The PDK used here is ASAP7 with modified .lib files: the timing, capacitance and power values were changed, while the .lef, .gds and wire RC files are unchanged. All results below are for the modified .lib, and differ from what the original PDK gives.

## src/rtl/bus_reg_pkg.sv

```systemverilog
// rtl/bus_reg_pkg.sv - shared types and constants for the bus_reg_slave register endpoint
package bus_reg_pkg;

    typedef enum logic [0:0] {
        IDLE = 1'b0,
        RESP = 1'b1
    } bus_reg_state_t;

    // Response struct is sized for the widest supported word; narrower builds zero-extend.
    localparam int BUS_REG_MAX_DW = 64;

    typedef struct packed {
        logic [BUS_REG_MAX_DW-1:0] rdata;
        logic                      err;
    } bus_reg_rsp_t;

    localparam logic [7:0] ERR_COUNT_MAX = 8'hFF;

endpackage

```

## src/rtl/bus_reg_slave_if.sv

```systemverilog
// rtl/bus_reg_slave_if.sv - request/response bus between a local master and bus_reg_slave (BUS_REG_SLAVE_WSTRB_EN adds req_wstrb)
interface bus_reg_slave_if #(
    parameter int DATA_WIDTH = 8,
    parameter int ADDR_WIDTH = 4
) ();

    logic                    req_valid;
    logic                    req_ready;
    logic                    req_write;
    logic [ADDR_WIDTH-1:0]   req_addr;
    logic [DATA_WIDTH-1:0]   req_wdata;
`ifdef BUS_REG_SLAVE_WSTRB_EN
    logic [DATA_WIDTH/8-1:0] req_wstrb;
`endif
    logic                    rsp_valid;
    logic                    rsp_ready;
    logic [DATA_WIDTH-1:0]   rsp_rdata;
    logic                    rsp_err;

    modport slave (
        input  req_valid, req_write, req_addr, req_wdata,
`ifdef BUS_REG_SLAVE_WSTRB_EN
        input  req_wstrb,
`endif
        input  rsp_ready,
        output req_ready, rsp_valid, rsp_rdata, rsp_err
    );

    modport master (
        output req_valid, req_write, req_addr, req_wdata,
`ifdef BUS_REG_SLAVE_WSTRB_EN
        output req_wstrb,
`endif
        output rsp_ready,
        input  req_ready, rsp_valid, rsp_rdata, rsp_err
    );

endinterface

```

## src/rtl/bus_reg_array.sv

```systemverilog
// rtl/bus_reg_array.sv - DEPTH x DATA_WIDTH register storage, sync write, comb read, async clear (BUS_REG_SLAVE_WSTRB_EN adds byte enables)
module bus_reg_array #(
    parameter int DATA_WIDTH = 8,
    parameter int ADDR_WIDTH = 4,
    parameter int DEPTH      = 12
) (
    input  logic                    clk,
    input  logic                    rst,
    input  logic                    wr_en_i,
    input  logic [ADDR_WIDTH-1:0]   wr_addr_i,
    input  logic [DATA_WIDTH-1:0]   wr_data_i,
`ifdef BUS_REG_SLAVE_WSTRB_EN
    input  logic [DATA_WIDTH/8-1:0] wr_be_i,
`endif
    input  logic [ADDR_WIDTH-1:0]   rd_addr_i,
    output logic [DATA_WIDTH-1:0]   rd_data_o
);

    localparam logic [ADDR_WIDTH:0] DEPTH_W = (ADDR_WIDTH+1)'(DEPTH);

    logic [DATA_WIDTH-1:0] mem_q [DEPTH];

    always_ff @(posedge clk or posedge rst) begin
        if (rst) begin
            for (int i = 0; i < DEPTH; i++) begin
                mem_q[i] <= '0;
            end
        end else if (wr_en_i) begin
`ifdef BUS_REG_SLAVE_WSTRB_EN
            for (int b = 0; b < DATA_WIDTH/8; b++) begin
                if (wr_be_i[b]) begin
                    mem_q[wr_addr_i][b*8 +: 8] <= wr_data_i[b*8 +: 8];
                end
            end
`else
            mem_q[wr_addr_i] <= wr_data_i;
`endif
        end
    end

    // Unimplemented addresses read as zero rather than indexing past the array.
    assign rd_data_o = ({1'b0, rd_addr_i} < DEPTH_W) ? mem_q[rd_addr_i] : '0;

endmodule

```

## src/rtl/bus_reg_slave.sv

```systemverilog
// rtl/bus_reg_slave.sv - valid/ready register-file slave: handshake FSM, range check, error counter (BUS_REG_SLAVE_WSTRB_EN enables byte strobes)
module bus_reg_slave
    import bus_reg_pkg::*;
#(
    parameter int DATA_WIDTH = 8,
    parameter int ADDR_WIDTH = 4,
    parameter int DEPTH      = 12
) (
    input  logic            clk,
    input  logic            rst,
    bus_reg_slave_if.slave  bus,
    output logic [7:0]      err_count
);

    localparam logic [ADDR_WIDTH:0] DEPTH_W = (ADDR_WIDTH+1)'(DEPTH);

    bus_reg_state_t        state_q, state_d;
    bus_reg_rsp_t          rsp_q, rsp_d;
    logic [7:0]            err_cnt_q, err_cnt_d;
    logic                  req_fire, rsp_fire, in_range, wr_en;
    logic [DATA_WIDTH-1:0] rd_data;
    logic                  unused_rdata_hi;

    assign bus.req_ready = (state_q == IDLE) || bus.rsp_ready;
    assign req_fire      = bus.req_valid && bus.req_ready;
    assign rsp_fire      = (state_q == RESP) && bus.rsp_ready;
    assign in_range      = {1'b0, bus.req_addr} < DEPTH_W;
    assign wr_en         = req_fire && bus.req_write && in_range;

    bus_reg_array #(
        .DATA_WIDTH (DATA_WIDTH),
        .ADDR_WIDTH (ADDR_WIDTH),
        .DEPTH      (DEPTH)
    ) u_array (
        .clk       (clk),
        .rst       (rst),
        .wr_en_i   (wr_en),
        .wr_addr_i (bus.req_addr),
        .wr_data_i (bus.req_wdata),
`ifdef BUS_REG_SLAVE_WSTRB_EN
        .wr_be_i   (bus.req_wstrb),
`endif
        .rd_addr_i (bus.req_addr),
        .rd_data_o (rd_data)
    );

    // A new request fire always wins over returning to IDLE: it reloads the response.
    always_comb begin
        state_d   = state_q;
        rsp_d     = rsp_q;
        err_cnt_d = err_cnt_q;
        if (req_fire) begin
            state_d   = RESP;
            rsp_d.err = !in_range;
            rsp_d.rdata = (bus.req_write || !in_range) ? '0 : BUS_REG_MAX_DW'(rd_data);
            if (!in_range && (err_cnt_q != ERR_COUNT_MAX)) begin
                err_cnt_d = err_cnt_q + 8'd1;
            end
        end else if (rsp_fire) begin
            state_d = IDLE;
        end
    end

    always_ff @(posedge clk or posedge rst) begin
        if (rst) begin
            state_q   <= IDLE;
            rsp_q     <= '0;
            err_cnt_q <= '0;
        end else begin
            state_q   <= state_d;
            rsp_q     <= rsp_d;
            err_cnt_q <= err_cnt_d;
        end
    end

    assign bus.rsp_valid = (state_q == RESP);
    assign bus.rsp_rdata = rsp_q.rdata[DATA_WIDTH-1:0];
    assign bus.rsp_err   = rsp_q.err;
    assign err_count     = err_cnt_q;
    assign unused_rdata_hi = ^rsp_q.rdata;

endmodule

```

## src/flat_wrapper.sv

```systemverilog
// flat-port wrapper written by rule: the top's interface ports become plain ports
module bus_reg_slave_flat import bus_reg_pkg::*;
#(
    parameter int DATA_WIDTH = 8,
    parameter int ADDR_WIDTH = 4,
    parameter int DEPTH      = 12
)
  (clk, rst, err_count, bus_req_valid, bus_req_write, bus_req_addr, bus_req_wdata, bus_rsp_ready, bus_req_ready, bus_rsp_valid, bus_rsp_rdata, bus_rsp_err);
  bus_reg_slave_if #(.DATA_WIDTH(DATA_WIDTH), .ADDR_WIDTH(ADDR_WIDTH)) bus_i ();
  input  logic clk;
  input  logic rst;
  output logic [7:0] err_count;
  input wire logic [$bits(bus_i.req_valid)-1:0] bus_req_valid;
  input wire logic [$bits(bus_i.req_write)-1:0] bus_req_write;
  input wire logic [$bits(bus_i.req_addr)-1:0] bus_req_addr;
  input wire logic [$bits(bus_i.req_wdata)-1:0] bus_req_wdata;
  input wire logic [$bits(bus_i.rsp_ready)-1:0] bus_rsp_ready;
  output wire logic [$bits(bus_i.req_ready)-1:0] bus_req_ready;
  output wire logic [$bits(bus_i.rsp_valid)-1:0] bus_rsp_valid;
  output wire logic [$bits(bus_i.rsp_rdata)-1:0] bus_rsp_rdata;
  output wire logic [$bits(bus_i.rsp_err)-1:0] bus_rsp_err;
  assign bus_i.req_valid = bus_req_valid;
  assign bus_i.req_write = bus_req_write;
  assign bus_i.req_addr = bus_req_addr;
  assign bus_i.req_wdata = bus_req_wdata;
  assign bus_i.rsp_ready = bus_rsp_ready;
  assign bus_req_ready = bus_i.req_ready;
  assign bus_rsp_valid = bus_i.rsp_valid;
  assign bus_rsp_rdata = bus_i.rsp_rdata;
  assign bus_rsp_err = bus_i.rsp_err;
  bus_reg_slave #(.DATA_WIDTH(DATA_WIDTH), .ADDR_WIDTH(ADDR_WIDTH), .DEPTH(DEPTH)) u_core (.clk(clk), .rst(rst), .bus(bus_i), .err_count(err_count));
endmodule
```

## config.mk

```make
export PLATFORM = asap7
export DESIGN_NAME = bus_reg_slave_flat
export DESIGN_NICKNAME = d
export VERILOG_FILES = /design/src/rtl/bus_reg_pkg.sv /design/src/rtl/bus_reg_slave_if.sv /design/src/rtl/bus_reg_array.sv /design/src/rtl/bus_reg_slave.sv /design/src/flat_wrapper.sv
export SDC_FILE = /design/constraint.sdc
export NUM_CORES = 1
export LEC_CHECK = 0
export ABC_AREA = 1
export BUFFER_PORTS_ARGS = -buffer_cell BUFx2_ASAP7_75t_R
export CORE_MARGIN = 1
export CORE_UTILIZATION = 42
export CORNER = WC
export DETAILED_ROUTE_END_ITERATION = 12
export GPL_TIMING_DRIVEN = 0
export SETUP_SLACK_MARGIN = 30.0
export SLEW_MARGIN = 40
export SYNTH_ARGS = -nofsm -noshare
export SYNTH_HDL_FRONTEND = slang
export SYNTH_SLANG_ARGS = --single-unit
export WC_NLDM_LIB_FILES = /design/modified/asap7sc7p5t_AO_RVT_SS_nldm_211120.lib /design/modified/asap7sc7p5t_INVBUF_RVT_SS_nldm_220122.lib /design/modified/asap7sc7p5t_OA_RVT_SS_nldm_211120.lib /design/modified/asap7sc7p5t_SIMPLE_RVT_SS_nldm_211120.lib /design/modified/asap7sc7p5t_SEQ_RVT_SS_nldm_220123.lib
```

## constraint.sdc

```tcl
# times in ps, capacitances in fF
create_clock -name clk -period 1012 [get_ports clk]
set_clock_uncertainty 10 [all_clocks]
set_input_delay 50.6 -clock clk [delete_from_list [all_inputs] [get_ports clk]]
set_output_delay 50.6 -clock clk [all_outputs]
set_load 5 [all_outputs]
```

## asap7_excerpts/config.mk

```make
# Some lines of asap7/config.mk
# A value set with ?= is a default, which the design's own settings replace.
export DONT_USE_CELLS          = *x1p*_ASAP7* *xp*_ASAP7*
export DONT_USE_CELLS          += SDF* ICG*
export IO_PLACER_H             ?= M4
export IO_PLACER_V             ?= M5
export PLACE_DENSITY ?= 0.60
export MIN_ROUTING_LAYER       ?= M2
export MIN_CLK_ROUTING_LAYER   ?= M4
export MAX_ROUTING_LAYER       ?= M7
```

## asap7_excerpts/tech.lef

```lef
# Some lines of asap7/lef/asap7_tech_1x_201209.lef
LAYER M2
  TYPE ROUTING ;
  DIRECTION HORIZONTAL ;
  WIDTH 0.018 ;
  PITCH 0.045 0.036 ;
END M2
LAYER M3
  TYPE ROUTING ;
  DIRECTION VERTICAL ;
  PITCH 0.036 ;
  WIDTH 0.018 ;
END M3
LAYER M4
  TYPE ROUTING ;
  DIRECTION HORIZONTAL ;
  PITCH 0.048 ;
  WIDTH 0.024 ;
END M4
LAYER M5
  TYPE ROUTING ;
  DIRECTION VERTICAL ;
  PITCH 0.048 ;
  WIDTH 0.024 ;
END M5
LAYER M6
  TYPE ROUTING ;
  DIRECTION HORIZONTAL ;
  PITCH 0.064 ;
  WIDTH 0.032 ;
END M6
LAYER M7
  TYPE ROUTING ;
  DIRECTION VERTICAL ;
  PITCH 0.064 ;
  WIDTH 0.032 ;
  TYPE ROUTING ;
  DIRECTION VERTICAL ;
END M7
# Some lines of asap7/lef/asap7sc7p5t_28_R_1x_220121a.lef
SITE asap7sc7p5t
  CLASS CORE ;
  SIZE 0.054 BY 0.270 ;
END asap7sc7p5t
```

## asap7_excerpts/setRC.tcl

```tcl
# Some lines of asap7/setRC.tcl
# Resistance in kohm and capacitance in fF, per um of wire. Final timing uses extracted values instead.
set_layer_rc -layer M2 -resistance 4.62311E-02 -capacitance 1.84542E-01
set_layer_rc -layer M3 -resistance 3.63251E-02 -capacitance 1.53955E-01
set_layer_rc -layer M4 -resistance 2.03083E-02 -capacitance 1.89434E-01
set_layer_rc -layer M5 -resistance 1.93005E-02 -capacitance 1.71593E-01
set_layer_rc -layer M6 -resistance 1.18619E-02 -capacitance 1.76146E-01
set_layer_rc -layer M7 -resistance 1.25311E-02 -capacitance 1.47030E-01
set_wire_rc -signal -resistance 3.23151E-02 -capacitance 1.73323E-01
set_wire_rc -clock -resistance 5.13971E-02 -capacitance 1.44549E-01
```

## asap7_excerpts/modified/cells.lib

```liberty
/* Modified .lib (not the original ASAP7 values) */
/* An excerpt, not the whole library; the values are the modified ones that the flow read. It holds,
   for a selection of cell families, the type with the most total area after synthesis of run 1. It
   also covers part of the worst setup path after synthesis of run 1. Delay tables are given for
   some arcs of that path, cut to the rows and columns near its slews and loads. Further tables are
   examples, with their first few index points only. All files have the units and conditions of the
   first. Other cells, attributes and tables are omitted. */
/* /design/modified/asap7sc7p5t_AO_RVT_SS_nldm_211120.lib (modified) */
library (asap7sc7p5t_AO_RVT_SS_nldm_211120) {
  delay_model : table_lookup;
  capacitive_load_unit (1,ff);
  leakage_power_unit : "1pW";
  time_unit : "1ps";
  voltage_unit : "1V";
  nom_voltage : 0.63;
  lu_table_template (delay_template_7x7_x1) {
    variable_1 : input_net_transition;
    variable_2 : total_output_net_capacitance;
  }
  power_lut_template (power_template_7x7_x1) {
    variable_1 : input_transition_time;
    variable_2 : total_output_net_capacitance;
  }
  cell (AO21x1_ASAP7_75t_R) {
    area : 0.08748;
    leakage_power () {
      value : 3941.06;
    }
    pin (Y) {
      direction : output;
      function : "(A1 * A2) + (B)";
      internal_power () {
        related_pin : "B";
        when : "(!A1 * !A2)";
        rise_power (power_template_7x7_x1) {
          index_1 ("5, 10");
          index_2 ("0.72, 1.44, 2.88");
          values ( \
            "0.0569715, 0.0588404, 0.0602687", \
            "0.0553212, 0.0572625, 0.0588257" \
          );
        }
      }
    }
    pin (A1) {
      direction : input;
      capacitance : 0.401315;
    }
    pin (A2) {
      direction : input;
      capacitance : 0.412037;
    }
    pin (B) {
      direction : input;
      capacitance : 0.41273;
    }
  }
  cell (AOI21x1_ASAP7_75t_R) {
    area : 0.11664;
    pin (Y) {
      direction : output;
      function : "(!A1 * !B) + (!A2 * !B)";
      timing () {
        related_pin : "A2";
        timing_sense : negative_unate;
        timing_type : combinational;
        cell_fall (delay_template_7x7_x1) {
          index_1 ("10, 20");
          index_2 ("1.44, 2.88");
          values ( \
            "9.83622, 13.906", \
            "11.5409, 15.6234" \
          );
        }
      }
    }
    pin (A1) {
      direction : input;
      capacitance : 0.802971;
    }
    pin (A2) {
      direction : input;
      capacitance : 0.690575;
    }
    pin (B) {
      direction : input;
      capacitance : 0.831753;
    }
  }
}
/* /design/modified/asap7sc7p5t_INVBUF_RVT_SS_nldm_220122.lib (modified) */
library (asap7sc7p5t_INVBUF_RVT_SS_nldm_211120) {
  lu_table_template (delay_template_7x7_x1) {
    variable_1 : input_net_transition;
    variable_2 : total_output_net_capacitance;
  }
  cell (BUFx6f_ASAP7_75t_R) {
    area : 0.1458;
    leakage_power () {
      value : 13861.4;
    }
    pin (Y) {
      direction : output;
      function : "A";
      timing () {
        related_pin : "A";
        timing_sense : positive_unate;
        timing_type : combinational;
        cell_fall (delay_template_7x7_x1) {
          index_1 ("10, 20");
          index_2 ("5.76, 11.52");
          values ( \
            "17.7587, 21.2206", \
            "19.9594, 23.4596" \
          );
        }
      }
    }
    pin (A) {
      direction : input;
      capacitance : 1.11924;
    }
  }
  cell (INVx1_ASAP7_75t_R) {
    area : 0.04374;
    leakage_power () {
      value : 1668.89;
    }
    pin (Y) {
      direction : output;
      function : "!A";
      timing () {
        related_pin : "A";
        timing_sense : negative_unate;
        timing_type : combinational;
        cell_rise (delay_template_7x7_x1) {
          index_1 ("10, 20, 40");
          index_2 ("2.88, 5.76, 11.52");
          values ( \
            "25.4342, 43.6596, 80.0792", \
            "29.0224, 47.2264, 83.6408", \
            "36.5367, 54.7933, 91.0971" \
          );
        }
      }
    }
    pin (A) {
      direction : input;
      capacitance : 0.491951;
    }
  }
}
/* /design/modified/asap7sc7p5t_OA_RVT_SS_nldm_211120.lib (modified) */
library (asap7sc7p5t_OA_RVT_SS_nldm_211120) {
  lu_table_template (delay_template_7x7_x1) {
    variable_1 : input_net_transition;
    variable_2 : total_output_net_capacitance;
  }
  cell (OAI21x1_ASAP7_75t_R) {
    area : 0.11664;
    leakage_power () {
      value : 4582.1;
    }
    pin (Y) {
      direction : output;
      function : "(!A1 * !A2) + (!B)";
      timing () {
        related_pin : "A1";
        timing_sense : negative_unate;
        timing_type : combinational;
        cell_rise (delay_template_7x7_x1) {
          index_1 ("5, 10, 20");
          index_2 ("0.72, 1.44");
          values ( \
            "11.3341, 14.8412", \
            "12.3922, 15.8827", \
            "14.6613, 18.1606" \
          );
        }
      }
    }
    pin (A1) {
      direction : input;
      capacitance : 1.13106;
    }
    pin (A2) {
      direction : input;
      capacitance : 0.961804;
    }
    pin (B) {
      direction : input;
      capacitance : 1.28432;
    }
  }
}
/* /design/modified/asap7sc7p5t_SIMPLE_RVT_SS_nldm_211120.lib (modified) */
library (asap7sc7p5t_SIMPLE_RVT_SS_nldm_211120) {
  lu_table_template (delay_template_7x7_x1) {
    variable_1 : input_net_transition;
    variable_2 : total_output_net_capacitance;
  }
  power_lut_template (power_template_7x7_x1) {
    variable_1 : input_transition_time;
    variable_2 : total_output_net_capacitance;
  }
  cell (AND2x2_ASAP7_75t_R) {
    area : 0.08748;
    pin (Y) {
      direction : output;
      function : "(A * B)";
      timing () {
        related_pin : "B";
        timing_sense : positive_unate;
        timing_type : combinational;
        cell_rise (delay_template_7x7_x1) {
          index_1 ("40, 80");
          index_2 ("1.44, 2.88");
          values ( \
            "26.6251, 30.4626", \
            "32.8906, 36.8414" \
          );
        }
      }
    }
    pin (A) {
      direction : input;
      capacitance : 0.349047;
    }
    pin (B) {
      direction : input;
      capacitance : 0.382503;
    }
  }
  cell (AND3x1_ASAP7_75t_R) {
    area : 0.08748;
    leakage_power () {
      value : 2035.53;
    }
    pin (Y) {
      direction : output;
      function : "(A * B * C)";
      timing () {
        related_pin : "C";
        timing_sense : positive_unate;
        timing_type : combinational;
        cell_rise (delay_template_7x7_x1) {
          index_1 ("80, 160");
          index_2 ("0.72, 1.44");
          values ( \
            "32.192, 36.3115", \
            "38.535, 42.8472" \
          );
        }
      }
      internal_power () {
        related_pin : "C";
        rise_power (power_template_7x7_x1) {
          index_1 ("5, 10");
          index_2 ("0.72, 1.44");
          values ( \
            "0.0460395, 0.0477503", \
            "0.0449407, 0.0466136" \
          );
        }
      }
    }
    pin (A) {
      direction : input;
      capacitance : 0.427961;
    }
    pin (B) {
      direction : input;
      capacitance : 0.398684;
    }
    pin (C) {
      direction : input;
      capacitance : 0.398068;
    }
  }
  cell (NAND2x1_ASAP7_75t_R) {
    area : 0.08748;
    leakage_power () {
      value : 2682.34;
    }
    pin (Y) {
      direction : output;
      function : "(!A) + (!B)";
    }
    pin (A) {
      direction : input;
      capacitance : 0.795413;
    }
    pin (B) {
      direction : input;
      capacitance : 0.795022;
    }
  }
  cell (NAND3x1_ASAP7_75t_R) {
    area : 0.16038;
    pin (Y) {
      direction : output;
      function : "(!A) + (!B) + (!C)";
      timing () {
        related_pin : "A";
        timing_sense : negative_unate;
        timing_type : combinational;
        cell_rise (delay_template_7x7_x1) {
          index_1 ("5, 10, 20");
          index_2 ("0.72, 1.44");
          values ( \
            "13.5228, 18.3433", \
            "14.913, 19.6513", \
            "18.1842, 22.824" \
          );
        }
      }
    }
    pin (A) {
      direction : input;
      capacitance : 1.03656;
    }
    pin (B) {
      direction : input;
      capacitance : 1.00715;
    }
    pin (C) {
      direction : input;
      capacitance : 0.962581;
    }
  }
  cell (NOR2x1_ASAP7_75t_R) {
    area : 0.08748;
    leakage_power () {
      value : 2204.62;
    }
    pin (Y) {
      direction : output;
      function : "(!A * !B)";
      timing () {
        related_pin : "A";
        timing_sense : negative_unate;
        timing_type : combinational;
        cell_rise (delay_template_7x7_x1) {
          index_1 ("5, 10");
          index_2 ("0.72, 1.44");
          values ( \
            "13.6658, 18.2229", \
            "15.2653, 19.8562" \
          );
        }
      }
    }
    pin (A) {
      direction : input;
      capacitance : 1.02482;
    }
    pin (B) {
      direction : input;
      capacitance : 1.04166;
    }
  }
  cell (TIEHIx1_ASAP7_75t_R) {
    area : 0.04374;
    leakage_power () {
      value : 1.6025;
    }
    pin (H) {
      direction : output;
      function : "1";
    }
  }
  cell (XOR2x2_ASAP7_75t_R) {
    area : 0.16038;
    leakage_power () {
      value : 4213.16;
    }
    pin (Y) {
      direction : output;
      function : "(A * !B) + (!A * B)";
      timing () {
        related_pin : "A";
        timing_sense : positive_unate;
        timing_type : combinational;
        when : "!B";
        cell_rise (delay_template_7x7_x1) {
          index_1 ("5, 10");
          index_2 ("1.44, 2.88, 5.76");
          values ( \
            "33.3685, 39.5361, 50.163", \
            "34.8399, 40.9943, 51.6136" \
          );
        }
      }
    }
    pin (A) {
      direction : input;
      capacitance : 0.643914;
    }
    pin (B) {
      direction : input;
      capacitance : 0.684879;
    }
  }
}
/* /design/modified/asap7sc7p5t_SEQ_RVT_SS_nldm_220123.lib (modified) */
library (asap7sc7p5t_SEQ_RVT_SS_nldm_220123) {
  lu_table_template (delay_template_7x7) {
    variable_1 : input_net_transition;
    variable_2 : total_output_net_capacitance;
  }
  power_lut_template (passive_power_template_7x1) {
    variable_1 : input_transition_time;
  }
  cell (DFFASRHQNx1_ASAP7_75t_R) {
    area : 0.37908;
    leakage_power () {
      value : 6006.59;
    }
    pin (QN) {
      direction : output;
      function : "IQN";
      timing () {
        related_pin : "CLK";
        timing_sense : non_unate;
        timing_type : rising_edge;
        cell_fall (delay_template_7x7) {
          index_1 ("5, 10");
          index_2 ("0.72, 1.44, 2.88");
          values ( \
            "46.6003, 52.0251, 60.2585", \
            "47.6629, 53.0999, 61.335" \
          );
        }
      }
    }
    pin (CLK) {
      direction : input;
      capacitance : 0.381904;
      internal_power () {
        when : "(!D * !RESETN * !SETN * !QN)";
        rise_power (passive_power_template_7x1) {
          index_1 ("5, 10");
          values ( \
            "0.159201, 0.158022" \
          );
        }
      }
    }
    pin (D) {
      direction : input;
      capacitance : 0.464474;
    }
    pin (RESETN) {
      direction : input;
      capacitance : 0.619542;
    }
    pin (SETN) {
      direction : input;
      capacitance : 0.903241;
    }
    ff (IQN,IQNN) {
      clear : "!SETN";
      clocked_on : "CLK";
      next_state : "!D";
      preset : "!RESETN";
    }
  }
}
```

# results with the modified .lib
# Cells and area after synthesis of run 1, for the excerpt's cell types
[synth_cells_by_type]
columns = ["cell", "count", "total_area_um2"]
rows = [
  ["DFFASRHQNx1", 114, 43.215],
  ["AO21x1", 107, 9.360],
  ["AND3x1", 105, 9.185],
  ["NAND2x1", 101, 8.835],
  ["BUFx6f", 48, 6.998],
  ["AOI21x1", 54, 6.299],
  ["INVx1", 118, 5.161],
  ["OAI21x1", 29, 3.383],
  ["AND2x2", 7, 0.612],
  ["NOR2x1", 6, 0.525],
  ["XOR2x2", 2, 0.321],
  ["NAND3x1", 1, 0.160],
  ["TIEHIx1", 1, 0.044],
  ["types not in the excerpt (10)", 135, 15.105],
  ["total", 828, 109.204],
]

# Slew, load and delay along the worst setup path after synthesis of run 1
# Ideal clock, no wire load.
[synth_launch]
kind = "reg-to-reg"
launch_clk_at_ps = 0.0
[synth_path_arcs]
columns = ["cell", "pins", "edges", "input_transition_ps", "fanout", "output_load_fF", "arc_delay_ps", "out_arrival_ps"]
rows = [
  ["DFFASRHQNx1", "CLK -> QN", "rise -> fall", 0.0, 4, 2.83, 58.9, 58.9],
  ["INVx1", "A -> Y", "fall -> rise", 34.6, 3, 5.80, 53.0, 111.9],
  ["AND3x1", "C -> Y", "rise -> rise", 86.1, 1, 0.69, 32.5, 144.4],
  ["AOI21x1", "A2 -> Y", "rise -> fall", 14.7, 2, 1.76, 11.5, 155.9],
  ["BUFx6f", "A -> Y", "fall -> fall", 16.2, 10, 8.78, 21.0, 176.9],
  ["NAND3x1", "A -> Y", "fall -> rise", 13.6, 2, 1.07, 18.4, 195.3],
  ["AND2x2", "B -> Y", "rise -> rise", 40.1, 1, 0.46, 24.0, 219.3],
]
[synth_capture]
t_arrival_ps = 219.3
t_required_ps = 983.1
slack_ps = 763.7

# results with the modified .lib
==> metrics.txt, run 1 <==
share of cells above drive strength 1=25.7%; DR WL/cell=2.07 microns; Setup WS pre-CTS=722 ps; Max VDD drop=0.000801 V; area of the multi-input gates=43.8 sq um; dpl hpwl=1.72 mm; final hold slack=6.10 ps; PortBufs=33; Syn Inst Count=828; Post-CTS Resized=0; actual slew at the worst max-slew pin=163 ps; fin nets=1017; global-route usage over all layers=8.94%; post-DR vias/cell=6.45; period utilization=27.1%; Post-Route WL=2.33 mm; DRT Pass-1 Iters=4; CP arrival=213 ps; syn avg cell area=0.132 sq um; most common cell after layout, fill and taps aside=INVx1; Antenna Cells=0; Filler Cell Count=1471; antenna viol nets, final=0; fmax=3.65 GHz; worst-path fanout max=9; most frequent cells in the layout=INVx1, DFFASRHQNx1, TIEHIx1, AO21x1, AND3x1; Initial Util=42.6%; Clock Sink Count=114; Synth Register Bits=114; type of the worst min-delay path=input pin to async pin; PnR worst setup slack=738 ps; die height=18.1 microns; first-pass GRT wire length=3.59 mm; DRC Markers=0; Slew headroom=48.9%; YS warnings=1; CP required=951 ps; vias in the first global route=6540; final setup TNS=0 ps; count of final hold-check violations=0; row count=59; core area=256 sq um; register area=43.2 sq um; status=finished clean; RSZ-0062 raised after global routing=no; DRT iter0 DRCs=116; CP endpoint kind=primary output; startpoint types=flip-flop; CTS clock-pin slew for the worst setup and hold paths=11 ps; Via Count=7277; fin. max-slew vios=0; Die Wd=18.1 microns; Die Area=328 sq um; Setup CP Type=flip-flop to primary output; later-pin clock latency in the skew report=72 ps; CTS tree=done; Num CTS Buffers=17; Seq/Total Area, Yosys=39.6%; IO Pins=36; total power draw=261 uW; M3 WL post-DR=1.15 mm; total grt overflow=0; Root Driver=BUFx4; Post-CTS Setup Bufs=0; largest net degree at the start of global routing=23; area grow syn2layout=15.9%; crit path time final=274 ps; max-cap violation count=0; Power Density=2060 mW/mm^2; leak pwr=3320 nW; DR WL M4=140 microns; Netlist cell types=23; gpl congestion=0.600; setup violators final=0; Cell Area, Synth=109 sq um; Max H-tree Level=4; M2 Wirelength=1.01 mm; share of the core filled with cells=49.4%; maximum clock path buffer count=2
layout make-up:
cell class | instances | share of cell area [%]
plain buffers | 149 | 13.2
clock buffers | 25 | 3.84
clock inverters | 5 | 0.219
inverters | 121 | 4.29
multi-input cells | 443 | 34.6
flip-flops and latches | 114 | 34.2
well taps | 118 | 2.72
tie cells | 114 | 3.94
repair buffers | 40 | 3.00
worst max-delay path, stage by stage, from the launching register on:
cell and delay, ps:
DFFASRHQNx1 51, INVx2 15, NAND2x1 40, BUFx2 36
metal layers:
| metal | up-vias | track usage (%) | share of wire, % |
|---|---|---|---|
| M4 | 37 | 1.86 | 6.0 |
| M7 | - | 0 | 0 |
| M5 | 0 | 1.84 | 1.7 |
| M3 | 307 | 18.0 | 49 |
| M1 | 2766 | - | - |
| M2 | 4167 | 22.1 | 43 |
| M6 | 0 | 0 | 0 |
worst paths after layout:
path	slack, ps	cells after the start	endpoint	start
max in group asynchronous	896	5	u_core.u_array.mem_q[94]	rst
min in group clk	8	3	u_core.bus.rsp_rdata[3]	bus_req_valid
min	6	3	u_core.u_array.mem_q[66]	rst
max reg2reg	740	6	u_core.u_array.mem_q[68]	u_core.bus.rsp_valid
min reg2reg	39	1	u_core.bus.rsp_err	u_core.bus.rsp_err
max	738	3	bus_req_ready	u_core.bus.rsp_valid
where the power goes:
part,internal [mW],switching (mW),total (mW),leakage (nW)
combinational,0.0340,0.0529,0.0896,2720
sequential,0.0777,0.00775,0.0858,355
clock,0.0456,0.0396,0.0854,250
total,0.157,0.100,0.261,3320
sequential cells by signal, summed over array words and instances, names as in the netlist:
register	count
u_core.bus.rsp_valid	1
u_core.err_count	8
u_core.bus.rsp_rdata	8
u_core.u_array.mem_q	96
u_core.bus.rsp_err	1
cell usage after synthesis:
cell / count / area share, %
INVx1: 118 / 4.7
DFFASRHQNx1: 114 / 40
AO21x1: 107 / 8.6
AND3x1: 105 / 8.4
NAND2x1: 101 / 8.1
AOI21x1: 54 / 5.8
BUFx6f: 48 / 6.4
BUFx2: 46 / 3.1
BUFx3: 46 / 3.7
OAI21x1: 29 / 3.1
NAND2x2: 18 / 2.4
BUFx12f: 9 / 2.2
AO31x2: 8 / 1.7
AND2x2: 7 / 0.56
NOR2x1: 6 / 0.48
INVx2: 2 / 0.11
NOR2x2: 2 / 0.27
OA21x2: 2 / 0.19
XOR2x2: 2 / 0.29
AND2x4: 1 / 0.13
INVx6: 1 / 0.11
NAND3x1: 1 / 0.15
TIEHIx1: 1 / 0.040
cell families after synthesis:
family / count (synthesis) / share of synthesized area (%)
buffers and inverters: 270 / 20.3
DFF: 114 / 39.6
other: 1 / 0.0401
xor gates and xnor gates: 2 / 0.294
and+or+nand+nor: 241 / 20.5
AOI/OAI and AO/OA: 200 / 19.3
stage by stage:
step	std cells	area, sq um
4_1_cts	1129	127
3_3_place_gp	1092	120
5_1_grt	1129	127
2_1_floorplan	941	114
6_report	1129	127
3_5_place_dp	1098	121
timing repair:
item                                    in CTS  in global routing
endpoints found under the setup margin       0                  0
endpoints found under the hold margin       10                  0
hold buffers                                 1                  0
Power figures use the tool's default switching activity.
==> run 2, diff against run 1 <==
clock period = 220 ps   (was 1012 ps; I/O delays follow)
# results with the modified .lib
==> metrics.txt, run 2 (same netlist as run 1, synthesis figures left out) <==
Crit. Startpoint=u_core.bus.rsp_valid; Initial Util=42.6% (unchanged); vias in the first global route=6965 (+6.5%); area of the multi-input gates=44.4 sq um (+1.4%); setup violators final=102 (+102); CP cell instances=OA21x2 -> AND3x1 -> BUFx6f -> BUFx12f -> AND3x1 -> AO21x1 -> BUFx6f; DRT iter0 DRCs=100 (-14%); crit path max-delay cell type=DFFASRHQNx1; CTS clock-pin slew for the worst setup and hold paths=12 ps (about the same); gpl congestion=0.560 (-6.7%); failing checks=setup timing; worst r2r src=u_core.bus.rsp_valid; critical path's largest stage delay=48 ps (-3 ps); DRC Markers=0 (unchanged); share of cells above drive strength 1=31.2% (+5.5 points); period utilization=110%; Filler Cell Count=1448 (-1.6%); CP arrival=284 ps (+71 ps); register area=43.2 sq um (unchanged); row count=59 (unchanged); die height=18.1 microns (unchanged); Max VDD drop=0.00479 V (+500%); CP required=261 ps (-690 ps); total power draw=1.26 mW (+380%); Slew headroom=51.0% (+2.1 points); most frequent cells in the layout=DFFASRHQNx1, TIEHIx1, INVx1, AO21x1, AND3x1; Post-Route WL=2.46 mm (+5.6%); max-cap violation count=0 (unchanged); startpoint types=flip-flop; Setup WS pre-CTS=-28.2 ps (-750 ps); Num CTS Buffers=17 (unchanged); fin nets=1069 (+5.1%); final setup TNS=-1809 ps (-1809 ps); crit path time final=243 ps; DR WL/cell=2.08 microns (+0.79%); share of the core filled with cells=51.9% (+2.5 points); largest net degree at the start of global routing=46 (+100%); maximum clock path buffer count=2 (unchanged); later-pin clock latency in the skew report=72 ps (about the same); first-pass GRT wire length=3.81 mm (+6.1%); Die Wd=18.1 microns (unchanged); PortBufs=33 (unchanged); CP endpoint kind=flip-flop; IO Pins=36 (unchanged); global-route usage over all layers=9.44% (+0.49 points); post-DR vias/cell=6.33 (-1.7%); count of final hold-check violations=0 (unchanged); Antenna Cells=0 (unchanged); worst-path fanout max=7 (-2); Via Count=7494 (+3.0%); max reg flops=96 (unchanged); RSZ-0062 raised after global routing=yes; DP Area=121 sq um (unchanged); Clock Sink Count=114 (unchanged); fin area=133 sq um (+5.1%); fmax=4.12 GHz; core area=256 sq um (unchanged); CTS tree=done; DRT Pass-1 Iters=3 (-1); PnR worst setup slack=-22.9 ps (-761 ps); Root Driver=BUFx4; leak pwr=3720 nW (+12%); dpl hpwl=1.70 mm (-1.3%); Top reg by flops=u_core.u_array.mem_q; fin. max-slew vios=0 (unchanged); status=finished with violations; R2R depth=7 (+1); Setup CP Type=flip-flop to flip-flop; antenna viol nets, final=0 (unchanged); type of the worst min-delay path=input pin to async pin; Die Area=328 sq um (unchanged); area grow syn2layout=21.8%; actual slew at the worst max-slew pin=157 ps (-6.77 ps); Power Density=9480 mW/mm^2 (+360%); total grt overflow=0 (unchanged); Max H-tree Level=4 (unchanged)
run 2: cell types whose count changed in the layout (fill, tap and decap cells not counted), sizes merged:
cell	delta
BUF	+52
INV	+2
run 2: layout make-up:
class	instances	area share [%]
clock buffer	25	3.69
inverter	121	4.30
buffer	149	12.8
multi-input combinational	443	33.4
timing repair buffer	92	6.63
tap	118	2.59
sequential	114	32.5
tie	114	3.75
clock inverter	7	0.373
run 2: critical path, delay by kind of cell (launching register included):
kind            cells  cell delay [ps]
compound gates      2               54
flops               1               48
simple gates        2               53
buf+inv             3               53
run 2: per-layer routing:
layer | global-route usage (%) | wire length [microns]
M2 | 22.7 | 1030
M3 | 19.5 | 1230
M4 | 2.03 | 164
M5 | 1.85 | 37
M6 | 0 | 0
M7 | 0 | 0
run 2: what timing repair did:
action / in CTS / in global routing
hold buffers: 26 / 0
setup endpoints to repair: 122 / 130
pin swaps: 19 / 34
setup buffers: 21 / 6
gates cloned: 2 / 2
hold endpoints to repair: 139 / 0
gates resized for setup: 44 / 24
run 2: worst paths after layout:
check                      slack, ps                       end
min in group clk                   5   u_core.bus.rsp_rdata[6]
min                                4  u_core.u_array.mem_q[40]
min reg2reg                       41        u_core.bus.rsp_err
max reg2reg                      -23  u_core.u_array.mem_q[19]
max                              -23  u_core.u_array.mem_q[19]
max in group asynchronous        138       u_core.err_count[2]
run 2: metrics by stage:
step	hold WS [ps]	std cells
3_3_place_gp	38.4	1092
6_report	4.44	1183
5_1_grt	4.71	1183
4_1_cts	1.45	1175
3_5_place_dp	24.3	1094
2_1_floorplan	17.3	941
run 2: report_power, final:
part | switching (mW) | internal [mW]
Clock | 0.196 | 0.216
Combinational | 0.268 | 0.187
Sequential | 0.0334 | 0.357
